===== config.mk =====
export PLATFORM = ihp-sg13g2
export DESIGN_NAME = instruction_fetch_unit_flat
export DESIGN_NICKNAME = d
export VERILOG_FILES = /design/src/rtl/instruction_fetch_unit_pkg.sv /design/src/rtl/instruction_fetch_unit_if.sv /design/src/rtl/instruction_fetch_unit_timeout_timer.sv /design/src/rtl/instruction_fetch_unit.sv /design/src/flat_wrapper.sv
export SDC_FILE = /design/constraint.sdc
export NUM_CORES = 1
export LEC_CHECK = 0
export BUFFER_PORTS_ARGS = -buffer_cell sg13g2_buf_2
export CAP_MARGIN = 5
export CORE_ASPECT_RATIO = 0.75
export CORE_UTILIZATION = 55
export DETAILED_ROUTE_END_ITERATION = 10
export PLACE_DENSITY = 0.83
export SYNTH_ARGS = -nofsm -noshare
export SYNTH_HDL_FRONTEND = slang
export SYNTH_SLANG_ARGS = --single-unit

===== constraint.sdc =====
create_clock -name clk -period 3.8 [get_ports clk]
set_input_delay 0.57 -clock clk [delete_from_list [all_inputs] [get_ports clk]]
set_output_delay 0.57 -clock clk [all_outputs]
set_load 0.03 [all_outputs]

===== src/rtl/instruction_fetch_unit_pkg.sv =====
`default_nettype none
// ============================================================================
// Module      : fetch_pkg
// Description : Shared types and default widths for the fetch stage, the
//               cycle controller and the decoder.
// Revision    : 1.0 - initial release
// ============================================================================
package fetch_pkg;

  // Default bus widths shared with the cycle controller and decoder
  localparam int unsigned DEFAULT_ADDR_W = 8;
  localparam int unsigned DEFAULT_DATA_W = 16;

  // Width of the request timeout counter; it saturates rather than wrapping
  localparam int unsigned COUNT_W = 8;

  // Fetch FSM encoding
  typedef enum logic [1:0] {
    IDLE = 2'b00,
    REQ  = 2'b01,
    ERR  = 2'b10
  } fetch_state_t;

endpackage : fetch_pkg
`default_nettype wire


===== src/rtl/instruction_fetch_unit_if.sv =====
`default_nettype none
// ============================================================================
// Module      : instruction_fetch_unit_if
// Description : Program-memory read channel (req/ack handshake). The fetch
//               unit is the master; program memory is the slave.
// Revision    : 1.0 - initial release
// ============================================================================
interface instruction_fetch_unit_if
  import fetch_pkg::*;
#(
  parameter int unsigned ADDR_W = DEFAULT_ADDR_W,
  parameter int unsigned DATA_W = DEFAULT_DATA_W
);

  logic              mem_req;
  logic [ADDR_W-1:0] mem_addr;
  logic              mem_ack;
  logic [DATA_W-1:0] mem_rdata;

  modport master (
    output mem_req,
    output mem_addr,
    input  mem_ack,
    input  mem_rdata
  );

  modport slave (
    input  mem_req,
    input  mem_addr,
    output mem_ack,
    output mem_rdata
  );

endinterface : instruction_fetch_unit_if
`default_nettype wire


===== src/rtl/instruction_fetch_unit_timeout_timer.sv =====
`default_nettype none
// ============================================================================
// Module      : fetch_timeout_timer
// Description : Counts unanswered request cycles. 'expired' is raised in the
//               enabled cycle that would bring the count up to TIMEOUT, so
//               the FSM leaves REQ after exactly TIMEOUT cycles without ack.
// Revision    : 1.0 - initial release
// ============================================================================
module fetch_timeout_timer
  import fetch_pkg::*;
#(
  parameter int unsigned TIMEOUT = 15
) (
  input  logic clk,
  input  logic reset,
  input  logic clear,
  input  logic enable,
  output logic expired
);

  localparam logic [COUNT_W-1:0] LAST = COUNT_W'(TIMEOUT - 1);
  localparam logic [COUNT_W-1:0] ONE  = COUNT_W'(1);

  logic [COUNT_W-1:0] count_q;
  logic [COUNT_W-1:0] count_d;

  // Next count: clear wins, otherwise count up while enabled and saturate
  always_comb begin
    count_d = count_q;
    if (clear) begin
      count_d = '0;
    end else if (enable && (count_q != '1)) begin
      count_d = count_q + ONE;
    end
  end

  // Count register
  always_ff @(posedge clk or posedge reset) begin
    if (reset) begin
      count_q <= '0;
    end else begin
      count_q <= count_d;
    end
  end

  assign expired = enable && (count_q >= LAST);

endmodule : fetch_timeout_timer
`default_nettype wire


===== src/rtl/instruction_fetch_unit.sv =====
`default_nettype none
// ============================================================================
// Module      : instruction_fetch_unit
// Description : Fetch stage. On a fetch strobe reads one instruction word
//               over the req/ack channel, loads the IR, advances the PC,
//               honours branch redirects and flags a memory timeout.
// Revision    : 1.0 - initial release
// ============================================================================
module instruction_fetch_unit
  import fetch_pkg::*;
#(
  parameter int unsigned ADDR_W   = DEFAULT_ADDR_W,
  parameter int unsigned DATA_W   = DEFAULT_DATA_W,
  parameter int unsigned RESET_PC = 0,
  parameter int unsigned TIMEOUT  = 15
) (
  input  logic                     clk,
  input  logic                     reset,
  input  logic                     fetch_en,
  input  logic                     branch_valid,
  input  logic [ADDR_W-1:0]        branch_target,
  instruction_fetch_unit_if.master mem,
  output logic [DATA_W-1:0]        ir,
  output logic                     ir_valid,
  output logic [ADDR_W-1:0]        pc,
  output logic                     busy,
  output logic                     fetch_err
);

  localparam logic [ADDR_W-1:0] PC_INIT = ADDR_W'(RESET_PC);
  localparam logic [ADDR_W-1:0] PC_STEP = ADDR_W'(1);

  fetch_state_t      state_q, state_d;
  logic [ADDR_W-1:0] pc_q, pc_d;
  logic [ADDR_W-1:0] addr_q, addr_d;
  logic [DATA_W-1:0] ir_q, ir_d;
  logic              ir_valid_q, ir_valid_d;
  logic              pend_valid_q, pend_valid_d;
  logic [ADDR_W-1:0] pend_target_q, pend_target_d;

  logic timer_clear;
  logic timer_en;
  logic timer_expired;

  fetch_timeout_timer #(
    .TIMEOUT (TIMEOUT)
  ) u_timeout_timer (
    .clk     (clk),
    .reset   (reset),
    .clear   (timer_clear),
    .enable  (timer_en),
    .expired (timer_expired)
  );

  // FSM next state plus PC / IR / pending-branch updates
  always_comb begin
    state_d       = state_q;
    pc_d          = pc_q;
    addr_d        = addr_q;
    ir_d          = ir_q;
    ir_valid_d    = 1'b0;
    pend_valid_d  = pend_valid_q;
    pend_target_d = pend_target_q;
    timer_clear   = 1'b0;
    timer_en      = 1'b0;

    case (state_q)
      IDLE: begin
        if (fetch_en) begin
          // A simultaneous redirect becomes the fetch address itself
          state_d      = REQ;
          addr_d       = branch_valid ? branch_target : pc_q;
          timer_clear  = 1'b1;
          pend_valid_d = 1'b0;
        end else if (branch_valid) begin
          pc_d = branch_target;
        end
      end

      REQ: begin
        if (mem.mem_ack) begin
          state_d      = IDLE;
          ir_d         = mem.mem_rdata;
          ir_valid_d   = 1'b1;
          pend_valid_d = 1'b0;
          // A redirect arriving with the ack is the most recent, so it wins
          if (branch_valid) begin
            pc_d = branch_target;
          end else if (pend_valid_q) begin
            pc_d = pend_target_q;
          end else begin
            pc_d = addr_q + PC_STEP;
          end
        end else begin
          timer_en = 1'b1;
          if (branch_valid) begin
            pend_valid_d  = 1'b1;
            pend_target_d = branch_target;
          end
          if (timer_expired) begin
            state_d = ERR;
          end
        end
      end

      ERR: begin
        // Terminal until reset
        state_d = ERR;
      end

      default: begin
        state_d = IDLE;
      end
    endcase
  end

  // State and datapath registers
  always_ff @(posedge clk or posedge reset) begin
    if (reset) begin
      state_q       <= IDLE;
      pc_q          <= PC_INIT;
      addr_q        <= '0;
      ir_q          <= '0;
      ir_valid_q    <= 1'b0;
      pend_valid_q  <= 1'b0;
      pend_target_q <= '0;
    end else begin
      state_q       <= state_d;
      pc_q          <= pc_d;
      addr_q        <= addr_d;
      ir_q          <= ir_d;
      ir_valid_q    <= ir_valid_d;
      pend_valid_q  <= pend_valid_d;
      pend_target_q <= pend_target_d;
    end
  end

  // Status outputs decode straight from the state flop so reset drops them at once
  assign mem.mem_req  = (state_q == REQ);
  assign mem.mem_addr = addr_q;
  assign busy         = (state_q != IDLE);
  assign fetch_err    = (state_q == ERR);
  assign ir           = ir_q;
  assign ir_valid     = ir_valid_q;
  assign pc           = pc_q;

endmodule : instruction_fetch_unit
`default_nettype wire

===== src/flat_wrapper.sv =====
// flat-port wrapper written by rule: the top's interface ports become plain ports
module instruction_fetch_unit_flat import fetch_pkg::*;
#(
  parameter int unsigned ADDR_W   = DEFAULT_ADDR_W,
  parameter int unsigned DATA_W   = DEFAULT_DATA_W,
  parameter int unsigned RESET_PC = 0,
  parameter int unsigned TIMEOUT  = 15
)
  (clk, reset, fetch_en, branch_valid, branch_target, ir, ir_valid, pc, busy, fetch_err, mem_mem_req, mem_mem_addr, mem_mem_ack, mem_mem_rdata);
  instruction_fetch_unit_if #(.ADDR_W(ADDR_W), .DATA_W(DATA_W)) mem_i ();
  input  logic clk;
  input  logic reset;
  input  logic fetch_en;
  input  logic branch_valid;
  input  logic [ADDR_W-1:0] branch_target;
  output logic [DATA_W-1:0] ir;
  output logic ir_valid;
  output logic [ADDR_W-1:0] pc;
  output logic busy;
  output logic fetch_err;
  output wire logic [$bits(mem_i.mem_req)-1:0] mem_mem_req;
  output wire logic [$bits(mem_i.mem_addr)-1:0] mem_mem_addr;
  input wire logic [$bits(mem_i.mem_ack)-1:0] mem_mem_ack;
  input wire logic [$bits(mem_i.mem_rdata)-1:0] mem_mem_rdata;
  assign mem_mem_req = mem_i.mem_req;
  assign mem_mem_addr = mem_i.mem_addr;
  assign mem_i.mem_ack = mem_mem_ack;
  assign mem_i.mem_rdata = mem_mem_rdata;
  instruction_fetch_unit #(.ADDR_W(ADDR_W), .DATA_W(DATA_W), .RESET_PC(RESET_PC), .TIMEOUT(TIMEOUT)) u_core (.clk(clk), .reset(reset), .fetch_en(fetch_en), .branch_valid(branch_valid), .branch_target(branch_target), .mem(mem_i), .ir(ir), .ir_valid(ir_valid), .pc(pc), .busy(busy), .fetch_err(fetch_err));
endmodule

===== ihp-sg13g2_excerpts/config.mk =====
# Some lines of ihp-sg13g2/config.mk
# A value set with ?= is a default, which the design's own settings replace.
export DONT_USE_CELLS += \
sg13g2_lgcp_1 \
sg13g2_sighold \
sg13g2_slgcp_1 \
sg13g2_dfrbp_2
export IO_PLACER_V ?= Metal2
export IO_PLACER_H ?= Metal3
export MIN_ROUTING_LAYER    ?= Metal2
export MAX_ROUTING_LAYER    ?= Metal5

===== ihp-sg13g2_excerpts/tech.lef =====
# Some lines of ihp-sg13g2/lef/sg13g2_tech.lef
LAYER Metal1
  TYPE ROUTING ;
  DIRECTION HORIZONTAL ;
  PITCH 0.42 ;
  WIDTH 0.16 ;
END Metal1
LAYER Metal2
  TYPE ROUTING ;
  DIRECTION VERTICAL ;
  PITCH 0.48 ;
  WIDTH 0.20 ;
END Metal2
LAYER Metal3
  TYPE ROUTING ;
  DIRECTION HORIZONTAL ;
  PITCH 0.42 ;
  WIDTH 0.20 ;
END Metal3
LAYER Metal4
  TYPE ROUTING ;
  DIRECTION VERTICAL ;
  PITCH 0.48 ;
  WIDTH 0.20 ;
END Metal4
LAYER Metal5
  TYPE ROUTING ;
  DIRECTION HORIZONTAL ;
  PITCH 0.42 ;
  WIDTH 0.20 ;
END Metal5
# Some lines of ihp-sg13g2/lef/sg13g2_stdcell.lef
SITE CoreSite
  CLASS CORE ;
  SIZE 0.48 BY 3.78 ;
END CoreSite

===== ihp-sg13g2_excerpts/setRC.tcl =====
# Some lines of ihp-sg13g2/setRC.tcl
# kohm/um and pF/um, for estimates until the routed wires are extracted.
set_layer_rc -layer Metal2 -resistance 2.53519E-03 -capacitance 1.69121E-04
set_layer_rc -layer Metal3 -resistance 1.54329E-03 -capacitance 1.82832E-04
set_layer_rc -layer Metal4 -resistance 6.31424E-04 -capacitance 1.66454E-04
set_layer_rc -layer Metal5 -resistance 6.84051E-04 -capacitance 8.57431E-05
set_wire_rc -signal -resistance 2.07259E-03 -capacitance 1.73072E-04
set_wire_rc -clock -resistance 2.48603E-03 -capacitance 1.44812E-04

===== ihp-sg13g2_excerpts/cells.lib =====
/* Excerpt of the cell library that the flow read, with its values unchanged. Cells: for some kinds
   of gate, the type with the most instances after synthesis of the first run. It also covers part
   of the worst setup path after synthesis of the first run. Delay tables are given for some arcs of
   that path, cut to the rows and columns near its slews and loads. Of an arc's conditions, only
   those that set its delay on the path are kept. The other tables are samples, cut to their first
   index points. Other cells, attributes and tables are omitted. */
/* ihp-sg13g2/lib/sg13g2_stdcell_typ_1p20V_25C.lib */
library (sg13g2_stdcell_typ_1p20V_25C) {
  delay_model : table_lookup;
  capacitive_load_unit (1,pf);
  leakage_power_unit : "1pW";
  time_unit : "1ns";
  voltage_unit : "1V";
  nom_temperature : 25;
  nom_voltage : 1.2;
  operating_conditions (sg13g2_stdcell_typ_1p20V_25C) {
    process : 1;
    temperature : 25;
    voltage : 1.2;
  }
  power_lut_template (POWER_7x7ds1) {
    variable_1 : input_transition_time;
    variable_2 : total_output_net_capacitance;
  }
  lu_table_template (TIMING_DELAY_7x7ds1) {
    variable_1 : input_net_transition;
    variable_2 : total_output_net_capacitance;
  }
  power_lut_template (passive_POWER_7x1ds1) {
    variable_1 : input_transition_time;
  }
  cell (sg13g2_a221oi_1) {
    area : 14.5152;
    pin (Y) {
      direction : "output";
      function : "!((A1*A2)+(B1*B2)+C1)";
      max_capacitance : 0.3;
      timing () {
        related_pin : "A2";
        timing_sense : negative_unate;
        timing_type : combinational;
        when : "(A1 * B1 * !B2 * !C1)";
        cell_rise (TIMING_DELAY_7x7ds1) {
          index_1 ("0.0186, 0.0966");
          index_2 ("0.001, 0.0234, 0.039");
          values ( \
            "0.118621, 0.318279, 0.455509", \
            "0.148888, 0.349803, 0.48724" \
          );
        }
      }
    }
    pin (A1) {
      direction : "input";
      capacitance : 0.00296655;
    }
    pin (A2) {
      direction : "input";
      capacitance : 0.00300247;
    }
    pin (B1) {
      direction : "input";
      capacitance : 0.00292453;
    }
    pin (B2) {
      direction : "input";
      capacitance : 0.00302059;
    }
    pin (C1) {
      direction : "input";
      capacitance : 0.0028559;
    }
  }
  cell (sg13g2_and3_1) {
    area : 12.7008;
    pin (X) {
      direction : "output";
      function : "(A*B*C)";
      max_capacitance : 0.3;
      timing () {
        related_pin : "B";
        timing_sense : positive_unate;
        timing_type : combinational;
        cell_rise (TIMING_DELAY_7x7ds1) {
          index_1 ("0.0186, 0.0966");
          index_2 ("0.001, 0.0234");
          values ( \
            "0.0991048, 0.174572", \
            "0.129781, 0.205969" \
          );
        }
      }
    }
    pin (A) {
      direction : "input";
      capacitance : 0.00253572;
    }
    pin (B) {
      direction : "input";
      capacitance : 0.00251441;
    }
    pin (C) {
      direction : "input";
      capacitance : 0.00252248;
    }
  }
  cell (sg13g2_buf_1) {
    area : 7.2576;
    pin (X) {
      direction : "output";
      function : "A";
      max_capacitance : 0.3;
      timing () {
        related_pin : "A";
        timing_sense : positive_unate;
        timing_type : combinational;
        cell_fall (TIMING_DELAY_7x7ds1) {
          index_1 ("0.0186, 0.0966");
          index_2 ("0.0234, 0.039");
          values ( \
            "0.107891, 0.142774", \
            "0.142136, 0.177085" \
          );
        }
      }
    }
    pin (A) {
      direction : "input";
      capacitance : 0.00226339;
    }
  }
  cell (sg13g2_dfrbpq_1) {
    area : 48.9888;
    cell_leakage_power : 510.516;
    pin (Q) {
      direction : "output";
      function : "IQ";
      max_capacitance : 0.3;
    }
    pin (CLK) {
      direction : "input";
      capacitance : 0.00276968;
      internal_power () {
        rise_power (passive_POWER_7x1ds1) {
          index_1 ("0.0186, 0.0966");
          values ( \
            "0.0110468, 0.0106605" \
          );
        }
      }
    }
    pin (D) {
      direction : "input";
      capacitance : 0.00141962;
    }
    pin (RESET_B) {
      direction : "input";
      capacitance : 0.00508666;
    }
    ff (IQ,IQN) {
      clear : "RESET_B'";
      clocked_on : "CLK";
      next_state : "D";
    }
  }
  cell (sg13g2_mux2_1) {
    area : 18.144;
    cell_leakage_power : 246.339;
    pin (X) {
      direction : "output";
      function : "(!S*A0)+(S*A1)";
      max_capacitance : 0.3;
      internal_power () {
        related_pin : "S";
        rise_power (POWER_7x7ds1) {
          index_1 ("0.0186, 0.0966");
          index_2 ("0.001, 0.0234");
          values ( \
            "0.00907677, 0.00945737", \
            "0.00898543, 0.00934673" \
          );
        }
      }
    }
    pin (A0) {
      direction : "input";
      capacitance : 0.00278055;
    }
    pin (A1) {
      direction : "input";
      capacitance : 0.00288461;
    }
    pin (S) {
      direction : "input";
      capacitance : 0.00505031;
    }
  }
  cell (sg13g2_nand2_1) {
    area : 7.2576;
    cell_leakage_power : 81.2456;
    pin (Y) {
      direction : "output";
      function : "!(A*B)";
      max_capacitance : 0.3;
    }
    pin (A) {
      direction : "input";
      capacitance : 0.00288593;
    }
    pin (B) {
      direction : "input";
      capacitance : 0.00297812;
    }
  }
  cell (sg13g2_nand2b_1) {
    area : 9.072;
    pin (Y) {
      direction : "output";
      function : "!(!A_N*B)";
      max_capacitance : 0.3;
      timing () {
        related_pin : "A_N";
        timing_sense : positive_unate;
        timing_type : combinational;
        cell_rise (TIMING_DELAY_7x7ds1) {
          index_1 ("0.0186, 0.0966, 0.174");
          index_2 ("0.001, 0.0234");
          values ( \
            "0.0520899, 0.117563", \
            "0.0854411, 0.151485", \
            "0.106475, 0.173123" \
          );
        }
      }
    }
    pin (A_N) {
      direction : "input";
      capacitance : 0.00224218;
    }
    pin (B) {
      direction : "input";
      capacitance : 0.00302537;
    }
  }
  cell (sg13g2_o21ai_1) {
    area : 9.072;
    cell_leakage_power : 126.64;
    pin (Y) {
      direction : "output";
      function : "!((A1+A2)*B1)";
      max_capacitance : 0.3;
      timing () {
        related_pin : "B1";
        timing_sense : negative_unate;
        timing_type : combinational;
        when : "(!A1 * A2)";
        cell_fall (TIMING_DELAY_7x7ds1) {
          index_1 ("0.0186, 0.0966, 0.174");
          index_2 ("0.001, 0.0234, 0.039");
          values ( \
            "0.0305325, 0.125421, 0.189685", \
            "0.0513187, 0.164905, 0.230136", \
            "0.0623565, 0.198658, 0.268314" \
          );
        }
      }
    }
    pin (A1) {
      direction : "input";
      capacitance : 0.00337155;
    }
    pin (A2) {
      direction : "input";
      capacitance : 0.0033406;
    }
    pin (B1) {
      direction : "input";
      capacitance : 0.00320963;
    }
  }
}

### The excerpt's cells in the synthesized netlist of the first run

Instances and area:

| cell | count | total area (um2) |
|---|---|---|
| dfrbpq_1 | 52 | 2,547.4 |
| mux2_1 | 27 | 489.9 |
| o21ai_1 | 26 | 235.9 |
| nand2_1 | 21 | 152.4 |
| nand2b_1 | 7 | 63.5 |
| buf_1 | 7 | 50.8 |
| a221oi_1 | 3 | 43.5 |
| and3_1 | 2 | 25.4 |
| other types (20) | 84 | 812.6 |
| total | 229 | 4,421.4 |

### Slew, load and delay along the worst setup path after synthesis of the first run

Ideal clock, no wire load.

| start of the path | value |
|---|---|
| path type | in2reg |
| input arrival | 0.5700 ns |

Arc by arc:

| cell | arc | edges | input slew (ns) | load (pF) | arc delay (ns) | arrival at the output (ns) |
|---|---|---|---|---|---|---|
| nand2b_1 | A_N to Y | rise to rise | 0.0000 | 0.0091 | 0.0679 | 0.6379 |
| and3_1 | B to X | rise to rise | 0.0598 | 0.0144 | 0.1609 | 0.7987 |
| o21ai_1 | B1 to Y | rise to fall | 0.0758 | 0.0022 | 0.0518 | 0.8505 |
| buf_1 | A to X | fall to fall | 0.0420 | 0.0241 | 0.1197 | 0.9702 |
| a221oi_1 | A2 to Y | fall to rise | 0.0820 | 0.0014 | 0.1469 | 1.1171 |

| end of the path | value |
|---|---|
| arrival time | 1.1171 ns |
| data required time | 3.6617 ns |
| setup slack | 2.5446 ns |

==> results of run 1 <==
## layout make-up
cell class | count | area (µm²)
clock buffer | 9 | 130.6
clock inverter | 4 | 21.77
fill | 390 | 2618
inverter | 10 | 54.43
multi-input combinational | 158 | 1740
sequential | 52 | 2547
timing repair buffer | 79 | 689.5
## final timing paths
kind	startpoint	end	slack [ps]	depth (start not counted)
setup / recovery	u_core.state_q[0]	busy	2370	3
hold / removal	u_core.u_timeout_timer.count_q[1]	u_core.u_timeout_timer.count_q[1]	310	2
setup reg to reg	u_core.mem.mem_addr[0]	u_core.pc[7]	2600	5
hold reg to reg	u_core.u_timeout_timer.count_q[1]	u_core.u_timeout_timer.count_q[1]	310	2
max in group asynchronous	reset	u_core.pend_target_q[0]	2410	5
min in group asynchronous	reset	u_core.ir[2]	660	2
## worst max-delay path, cell delays in order (launching register included)
cell      delay, ps
dfrbpq_1        230
nor2_1          210
inv_1            70
buf_2           120
## routing by layer
metal / track usage (%) / wire length, µm / part of all wire (%) / up-vias
Metal1: - / - / - / 999
Metal2: 19.83 / 4460 / 55 / 795
Metal3: 10.93 / 3383 / 42 / 53
Metal4: 0 / 184 / 2.3 / 2
Metal5: 0 / 13 / 0.16 / -
## flip-flops by register name, indices dropped and copies added, names as in the netlist
name                            count
u_core.ir                          16
u_core.ir_valid                     1
u_core.mem.mem_addr                 8
u_core.pc                           8
u_core.pend_target_q                8
u_core.pend_valid_q                 1
u_core.state_q                      2
u_core.u_timeout_timer.count_q      8
## report_power, final
part | switching (mW) | total (mW) | internal [mW]
clock network | 0.113 | 0.203 | 0.0903
logic | 0.398 | 0.684 | 0.285
registers | 0.0992 | 1.15 | 1.05
## cell usage after synthesis, drive strengths merged (2+ instances only)
library cell	count	area, µm²
buf	9	79.83
nand4	2	21.77
nand2	22	163.3
nand2b	8	78.02
a22oi	7	75.94
nor2b	7	70.76
xnor2	3	43.55
and2	5	45.36
nor4	4	54.43
dfrbpq	52	2547
nor2	13	97.98
a221oi	3	43.55
mux2	27	489.9
inv	10	54.43
and3	2	25.40
nor3	3	27.22
o21ai	26	235.9
xor2	5	72.58
nand3	8	72.58
a21oi	11	99.79
## cell usage in the layout (no fill, tap or decap), drive strengths merged, types with 5 or more instances in the layout
master,count
nor2b,7
mux2,27
a21oi,11
xor2,5
inv,14
and2,5
nand2,22
dfrbpq,52
buf,88
nor2,13
a22oi,7
nand2b,8
o21ai,26
nand3,8
## logic make-up after synthesis
| logic type | Yosys count |
|---|---|
| AO/OA/AOI/OAI | 48 |
| XOR/XNOR | 8 |
| buffers and inverters | 19 |
| flip-flops | 52 |
| multiplexers | 27 |
| AND/OR/NAND/NOR | 75 |
==> metrics.csv, run 1 <==
metric,value,unit
#FFs+latches synth,52,
Final period util,37.61,%
fin cells,312,
Core Area,0.007802,mm²
Max clock buf depth,2,
xor and xnor area share after synthesis,2.626,%
CTS Buf Count,9,
Syn Inst Count,229,
first-pass GRT wire length,12660,µm
CTS tree,done,
syn nets,258,
crit path max fanout,6,
Clock transition at path regs,50,ps
Fin Clk Skew,3.574,ps
Critical Path RT,3230,ps
largest family of logic cells by synthesized area,simple AND/OR/NAND/NOR gates,
IO Count,65,
Die H,112.7,µm
H-tree depth,3,
Skew-Pair Late Insertion Delay,240,ps
crit start category,flop,
vias in the first global route,1911,
Yosys cell types,28,
worst slew pin tran,424.4,ps
total number of vias,1849,
postcts setup bufs,0,
utilization after layout,66.44,%
share of layout cells above drive strength 1,25.32,%
Worst EP arrival,860,ps
die width,138.5,µm
largest net degree at the start of global routing,9,
post-place setup slack,2161,ps
GRT Total Usage,7.365,%
maxcap violations,0,
Mapped Area,0.004422,mm²
antenna cells,0,
dpl hpwl,6523,µm
sequential fraction of the synthesis area,57.62,%
DR pass1 iterations,4,
status,finished clean,
post-route cell area,0.005184,mm²
RSZ-0062 raised after global routing,no,
ys flop type,dfrbpq_1,
PortBufs,64,
Routability Congestion,0.5010,
Wirelength per Cell,25.78,µm
antenna violations before repair,0,
DRT iter0 DRCs,71,
Final ANT Viol Nets,0,
global route overflow,0,
DRT Wirelength,8043,µm
row cnt,20,
max-fanout violation count,0,
Syn. warnings,1,
Final WS setup,2371,ps
placed insts,299,
post-layout minimum cycle time,1429,ps
post-synthesis mux area share,11.08,%
# resized after CTS,0,
CP Class,flop to output pin,
Final Net Count,339,
Die Outline Area,0.01561,mm²
"Hold Vio Cnt, Final",0,
synthesized area per cell,19.31,µm²
final setup vio count,0,
compound-gate portion of the synthesized area,10.58,%
CTS Root Cell,buf_4,
Worst slew margin,83.07,%
Leak,193.2,nW
fraction of the mapped netlist area in simple logic gates,15.06,%
Sink Count,52,
Post-CTS Hold Buffers,0,
peak supply drop,3226,µV
Layout area overhead,17.23,%
min-delay worst type,flop to flop,
DRC Markers,0,
n_taps,0,
Total Power,2.040,mW
post-route setup TNS,0,ps
Initial Util,56.67,%
Final Max Slew Viols,0,
placed standard-cell area,0.005031,mm²
fmax,699.7,MHz
WHS,310.6,ps
vias per cell,5.926,
Critical Path Sink Type,output pin,
power density cells,393.5,mW/mm²
No activity file was read; power rests on OpenSTA's default activity.
==> run 2: changes to the inputs <==
--- a/config.mk
+++ b/config.mk
@@ -8,9 +8,9 @@
 export BUFFER_PORTS_ARGS = -buffer_cell sg13g2_buf_2
 export CAP_MARGIN = 5
 export CORE_ASPECT_RATIO = 0.75
-export CORE_UTILIZATION = 55
+export CORE_UTILIZATION = 53
 export DETAILED_ROUTE_END_ITERATION = 10
-export PLACE_DENSITY = 0.83
+export PLACE_DENSITY = 0.81
 export SYNTH_ARGS = -nofsm -noshare
 export SYNTH_HDL_FRONTEND = slang
 export SYNTH_SLANG_ARGS = --single-unit
==> constraint.sdc (replaced) <==
create_clock -name clk -period 1.45 [get_ports clk]
set_input_delay 0.2175 -clock clk [delete_from_list [all_inputs] [get_ports clk]]
set_output_delay 0.2175 -clock clk [all_outputs]
set_load 0.03 [all_outputs]
==> run 2 against run 1 <==
  * Combinational power grew to 2.6 times the previous value
  * Sequential cell count stayed put
  * Hold slack worse by 140 ps
  * Clock power grew to 2.6 times the previous value
  * Highest routed layer is now Metal4
==> metrics.csv, run 2 (synthesized netlist as in run 1, its figures left out) <==
metric,value,unit,change
crit start category,flop,,unchanged
Die Outline Area,0.01603,mm²,was 0.01561 mm²
critical path depth in cells,5,,was 3
Fin Clk Skew,5.918,ps,was 3.574 ps
CP dominant cell by count,o21ai_1,,
Layout area overhead,17.77,%,was 17.23%
Final period util,80.72,%,
Initial Util,55.64,%,was 56.67%
worst reg2reg path depth,5,,unchanged
DRC Markers,0,,unchanged
Final Net Count,341,,was 339
DRT Wirelength,8340,µm,was 8043 µm
H-tree depth,3,,unchanged
antenna cells,0,,unchanged
DRT iter0 DRCs,165,,was 71
R2R Path Start,u_core.mem.mem_addr[0],,unchanged
Critical Path Sink Type,flop,,was output pin
Wirelength per Cell,26.56,µm,was 25.78 µm
R2R setup slack,280,ps,was 2600 ps
vias in the first global route,1986,,"was 1,911"
max-fanout violation count,0,,unchanged
PortBufs,64,,unchanged
IO Count,65,,unchanged
Crit path largest cell delay,310,ps,was 230 ps
DR pass1 iterations,4,,unchanged
# resized after CTS,0,,unchanged
Worst EP arrival,1270,ps,was 860 ps
worst slew pin tran,395.0,ps,was 424.4 ps
fill count,400,,was 390
dpl hpwl,6681,µm,was 6523 µm
Clock transition at path regs,50,ps,about the same
CTS tree,done,,unchanged
vias per cell,5.971,,was 5.926
Max clock buf depth,2,,unchanged
"Hold Vio Cnt, Final",0,,unchanged
CTS Root Cell,buf_4,,unchanged
Routability Congestion,0.4937,,was 0.5010
Total Power,5.363,mW,was 2.040 mW
final setup vio count,0,,unchanged
Skew-Pair Late Insertion Delay,230,ps,was 240 ps
fmax,854.4,MHz,
peak supply drop,18340,µV,was 3226 µV
RSZ-0062 raised after global routing,no,,unchanged
CP Class,flop to flop,,was flop to output pin
"most common cell after layout, fill and taps aside",buf_2,,unchanged
largest net degree at the start of global routing,9,,unchanged
reg2reg end,u_core.pc[7],,unchanged
Die H,114.1,µm,was 112.7 µm
Sink Count,52,,unchanged
"Largest delay share family, worst path",simple AND/OR/NAND/NOR gates,,was flip-flops
Critical Path RT,1550,ps,was 3230 ps
total number of vias,1875,,"was 1,849"
postcts setup bufs,0,,unchanged
crit path max fanout,7,,was 6
crit path cell chain,"nand4_1, nor3_1, xor2_1, o21ai_1, o21ai_1",,"was nor2_1, inv_1, buf_2"
Core Area,0.007947,mm²,was 0.007802 mm²
share of layout cells above drive strength 1,26.75,%,was 25.32%
Critical-path top delay cell,nand4_1,,was dfrbpq_1
CP bufs+invs,0,,was 2
post-route setup TNS,0,ps,unchanged
"commonest cells after routing, fill and taps aside","69 x buf_2, 52 x dfrbpq_1, 27 x mux2_1",,"was 64 x buf_2, 52 x dfrbpq_1, 27 x mux2_1"
power density cells,1030,mW/mm²,was 393.5 mW/mm²
Final ANT Viol Nets,0,,unchanged
status,finished clean,,unchanged
maxcap violations,0,,unchanged
Post-CTS Hold Buffers,0,,unchanged
die width,140.5,µm,was 138.5 µm
Worst Hold Depth,3,,was 2
antenna violations before repair,0,,unchanged
n_taps,0,,unchanged
GRT Total Usage,7.395,%,was 7.365%
first-pass GRT wire length,13020,µm,"was 12,660 µm"
worst min-delay path endpoint,u_core.pc[1],,was u_core.u_timeout_timer.count_q[1]
min-delay worst type,input pin to flop,,was flop to flop
post-layout minimum cycle time,1170,ps,
CTS Buf Count,9,,unchanged
row cnt,20,,unchanged
global route overflow,0,,unchanged
Worst Hold Launch,branch_target[1],,was u_core.u_timeout_timer.count_q[1]
Final Max Slew Viols,0,,unchanged
max reg flops,16,,unchanged
Leak,200.9,nW,was 193.2 nW
Worst slew margin,84.25,%,was 83.07%
-- run 2: power by group --
group          total, mW  switching, mW  internal (mW)
logic               1.80           1.04          0.752
registers           3.03          0.269           2.76
clock network      0.535          0.297          0.237
-- run 2: worst register-to-register path: cells and delay by family, from the launching register on --
family | cells | stage delay [ps]
AO/OA/AOI/OAI | 2 | 150
XOR/XNOR | 1 | 140
flip-flops | 1 | 260
AND/OR/NAND/NOR | 2 | 500
-- run 2: cell type report --
class	instances	area (µm²)	area share (%)
Inverter	10	54.43	1.045
Clock buffer	9	130.6	2.509
Multi-Input combinational cell	158	1740	33.41
Timing Repair Buffer	81	713.1	13.69
Clock inverter	4	21.77	0.4181
Sequential cell	52	2547	48.92
-- run 2: how the worst max path moves through the flow --
stage,start,to,slack [ps]
finish,u_core.mem.mem_addr[0],u_core.pc[7],280
detailed placement,u_core.mem.mem_addr[0],u_core.pc[7],260
CTS,u_core.mem.mem_addr[0],u_core.pc[7],270
global placement,u_core.mem.mem_addr[0],u_core.pc[7],280
floorplan,reset,u_core.ir[0],110
global route,u_core.mem.mem_addr[0],u_core.pc[7],170
-- run 2: metal layers --
metal / up-vias / wire (µm) / global-route usage (%)
Metal5: - / 0 / 0
Metal3: 38 / 3574 / 11.62
Metal2: 831 / 4649 / 18.97
Metal4: 0 / 117 / 0
Metal1: 1006 / - / -
-- run 2: per-stage QoR --
| stage | hold slack (ps) | util, % | std cells | cell area, µm² | worst slack (ps) |
|---|---|---|---|---|---|
| final | 174.9 | 65.53 | 314 | 5207 | 279.6 |
| after global routing | 152.5 | 65.53 | 314 | 5207 | 167.2 |
| after CTS | 163.6 | 65.53 | 314 | 5207 | 265.3 |
| after detailed placement | 297.7 | 63.61 | 301 | 5055 | 264.2 |
| after global placement | 289.7 | 63.61 | 301 | 5055 | 277.5 |
| after floorplan | 274.5 | - | 229 | 4422 | 114.5 |
==> run 3: changes to the inputs <==
--- a/config.mk
+++ b/config.mk
@@ -8,9 +8,9 @@
 export BUFFER_PORTS_ARGS = -buffer_cell sg13g2_buf_2
 export CAP_MARGIN = 5
 export CORE_ASPECT_RATIO = 0.75
-export CORE_UTILIZATION = 53
+export CORE_UTILIZATION = 48
 export DETAILED_ROUTE_END_ITERATION = 10
-export PLACE_DENSITY = 0.81
+export PLACE_DENSITY = 0.77
 export SYNTH_ARGS = -nofsm -noshare
 export SYNTH_HDL_FRONTEND = slang
 export SYNTH_SLANG_ARGS = --single-unit
==> constraint.sdc (replaced) <==
create_clock -name clk -period 1 [get_ports clk]
set_input_delay 0.15 -clock clk [delete_from_list [all_inputs] [get_ports clk]]
set_output_delay 0.15 -clock clk [all_outputs]
set_load 0.03 [all_outputs]
==> run 3 against run 2 <==
  * The run now ends with negative setup slack unresolved
  * First-iteration DRC count is 36% lower
  * Total power increased by 52%
  * Combinational power grew 66%
  * Non-clock buffer count rose by 34
  * Hold slack got worse by 68 ps
  * Clock skew increased by 1.7 ps
  * Fmax rose by 16%
  * Wire length grew 6.2%
  * Sequential cell count did not move
==> metrics.csv, run 3 (synthesized netlist as in run 1, its figures left out) <==
metric,value,unit,change
H-tree depth,3,,unchanged
post-route cell area,0.005655,mm²,was 0.005207 mm²
fill count,443,,was 400
first-pass GRT wire length,13790,µm,"was 13,020 µm"
vias per cell,5.716,,was 5.971
Fin Clk Skew,7.601,ps,was 5.918 ps
Skew-Pair Late Insertion Delay,230,ps,about the same
internal power,5.705,mW,was 3.752 mW
crit path cell chain,"nand2b_2, nor4_2, nor2b_2, nor2b_2, a221oi_1",,"was nand4_1, nor3_1, xor2_1, o21ai_1, o21ai_1"
CP bufs+invs,0,,unchanged
combinational power share,36.7,%,was 33.5%
die width,145.8,µm,was 140.5 µm
largest net degree at the start of global routing,9,,unchanged
Routability Congestion,0.4951,,was 0.4937
vias in the first global route,2140,,"was 1,986"
crit start category,flop,,unchanged
Seq pwr share,53.7,%,was 56.5%
CP Class,flop to flop,,unchanged
CTS Root Cell,buf_4,,unchanged
total number of vias,1989,,"was 1,875"
Critical Path Sink Type,flop,,unchanged
CP dominant cell by count,nor2b_2,,was o21ai_1
max-fanout violation count,0,,unchanged
switching power share of the total,29.79,%,was 30.04%
CTS Buf Count,9,,unchanged
dpl hpwl,6954,µm,was 6681 µm
max reg flops,16,,unchanged
Final Net Count,375,,was 341
DRC Markers,0,,unchanged
Metal2 Wirelength,4922,µm,was 4649 µm
Metal3 wire len,3829,µm,was 3574 µm
"Hold Vio Cnt, Final",0,,unchanged
Metal4 wire len,106,µm,was 117 µm
antenna cells,0,,unchanged
Final period util,101.2,%,was 80.72%
register area,0.002558,mm²,was 0.002547 mm²
Clk pwr share,9.6,%,was 10.0%
DRT Wirelength,8858,µm,was 8340 µm
multi-input logic area,0.001794,mm²,was 0.001740 mm²
final setup vio count,2,,was 0
Die H,118.1,µm,was 114.1 µm
peak supply drop,15810,µV,"was 18,340 µV"
antenna violations before repair,0,,unchanged
Die Outline Area,0.01722,mm²,was 0.01603 mm²
row cnt,21,,was 20
Crit path largest cell delay,200,ps,was 310 ps
Critical Path RT,1100,ps,was 1550 ps
DRT iter0 DRCs,106,,was 165
Initial Util,50.46,%,was 55.64%
PortBufs,64,,unchanged
fmax,987.7,MHz,was 854.4 MHz
"most common cell after layout, fill and taps aside",buf_2,,unchanged
"Largest delay share family, worst path",simple AND/OR/NAND/NOR gates,,unchanged
IO Count,65,,unchanged
global route overflow,0,,unchanged
power density cells,1437,mW/mm²,was 1030 mW/mm²
placed standard-cell area,0.005293,mm²,was 0.005055 mm²
post-route setup TNS,-12.41,ps,was 0 ps
Wirelength per Cell,25.45,µm,was 26.56 µm
Max clock buf depth,2,,unchanged
status,"complete, but fails checks",,was finished clean
n_taps,0,,unchanged
RSZ-0062 raised after global routing,yes,,was no
CTS tree,done,,unchanged
share of layout cells above drive strength 1,34.48,%,was 26.75%
DR pass1 iterations,4,,unchanged
"commonest cells after routing, fill and taps aside","76 x buf_2, 46 x dfrbpq_1, 29 x buf_1",,"was 69 x buf_2, 52 x dfrbpq_1, 27 x mux2_1"
Final ANT Viol Nets,0,,unchanged
Final Max Slew Viols,0,,unchanged
Core Area,0.008764,mm²,was 0.007947 mm²
Worst slew margin,90.36,%,was 84.25%
min-delay worst type,input pin to flop,,unchanged
Final WS setup,-12.40,ps,was 279.6 ps
Layout area overhead,27.90,%,was 17.77%
GRT Total Usage,7.074,%,was 7.395%
Clock transition at path regs,50,ps,about the same
NetSw,2.421,mW,was 1.611 mW
maxcap violations,0,,unchanged
Worst EP arrival,1110,ps,was 1270 ps
Sink Count,52,,unchanged
crit path max fanout,5,,was 7
post-layout minimum cycle time,1012,ps,was 1170 ps
Leak,229.7,nW,was 200.9 nW
worst slew pin tran,241.8,ps,was 395.0 ps
Critical-path top delay cell,dfrbpq_2,,was nand4_1
failing checks,negative setup slack,,
[run 3: changes by cell type in the layout (fill, tap and decap cells not counted), sizes merged]
cell  change
buf      +34
[run 3: path summary, 6_finish.rpt]
path / slack [ps] / end / start / cells after the start
worst max-delay path: -10 / u_core.u_timeout_timer.count_q[6] / u_core.state_q[1] / 5
worst min-delay path: 110 / u_core.ir[5] / mem_mem_rdata[5] / 2
worst max register to register: -10 / u_core.u_timeout_timer.count_q[6] / u_core.state_q[1] / 5
worst min register to register: 310 / u_core.u_timeout_timer.count_q[1] / u_core.u_timeout_timer.count_q[1] / 2
max in group asynchronous: 480 / u_core.u_timeout_timer.count_q[2] / reset / 3
min in group asynchronous: 210 / u_core.pend_target_q[6] / reset / 2
[run 3: timing repair]
item                                    in CTS  in global routing
gates resized for setup                      4                 23
pin swaps                                    2                  9
hold endpoints to repair                     0                  0
hold buffers                                 0                  0
endpoints found under the setup margin      14                 41
setup buffers                                1                  7
[run 3: stage by stage]
step,std cells,hold slack (ps),utilization [%],setup slack (ps),total power [mW]
final,348,107.3,64.53,-12.40,8.126
after floorplan,229,231.1,-,1.545,6.165
after global placement,327,292.9,60.39,-77.66,7.149
after CTS,341,95.66,62.55,1.738,7.999
after detailed placement,327,297.0,60.39,-64.97,7.210
after global routing,348,82.21,64.53,-77.26,8.556
[run 3: power by group through the flow]
| stage | clock (mW) | sequential, mW | combinational, mW |
|---|---|---|---|
| after floorplan | 0 | 4.91 | 1.26 |
| after global placement | 0 | 4.38 | 2.77 |
| after detailed placement | 0 | 4.40 | 2.81 |
| after CTS | 0.791 | 4.37 | 2.84 |
| after global routing | 0.868 | 4.45 | 3.24 |
| final | 0.777 | 4.37 | 2.98 |
[run 3: area by class of cell]
cell class / instances / share of cell area (%)
Timing Repair Buffer: 115 / 19.28
Sequential cell: 52 / 45.24
Inverter: 10 / 1.059
Clock inverter: 4 / 0.3850
Clock buffer: 9 / 2.310
Multi-Input combinational cell: 158 / 31.73
[run 3: metal layers]
layer | share of wire, % | vias up | global-route usage (%)
Metal5 | 0 | - | 0
Metal4 | 1.2 | 0 | 0
Metal3 | 43 | 25 | 10.97
Metal2 | 56 | 889 | 18.30
Metal1 | - | 1075 | -
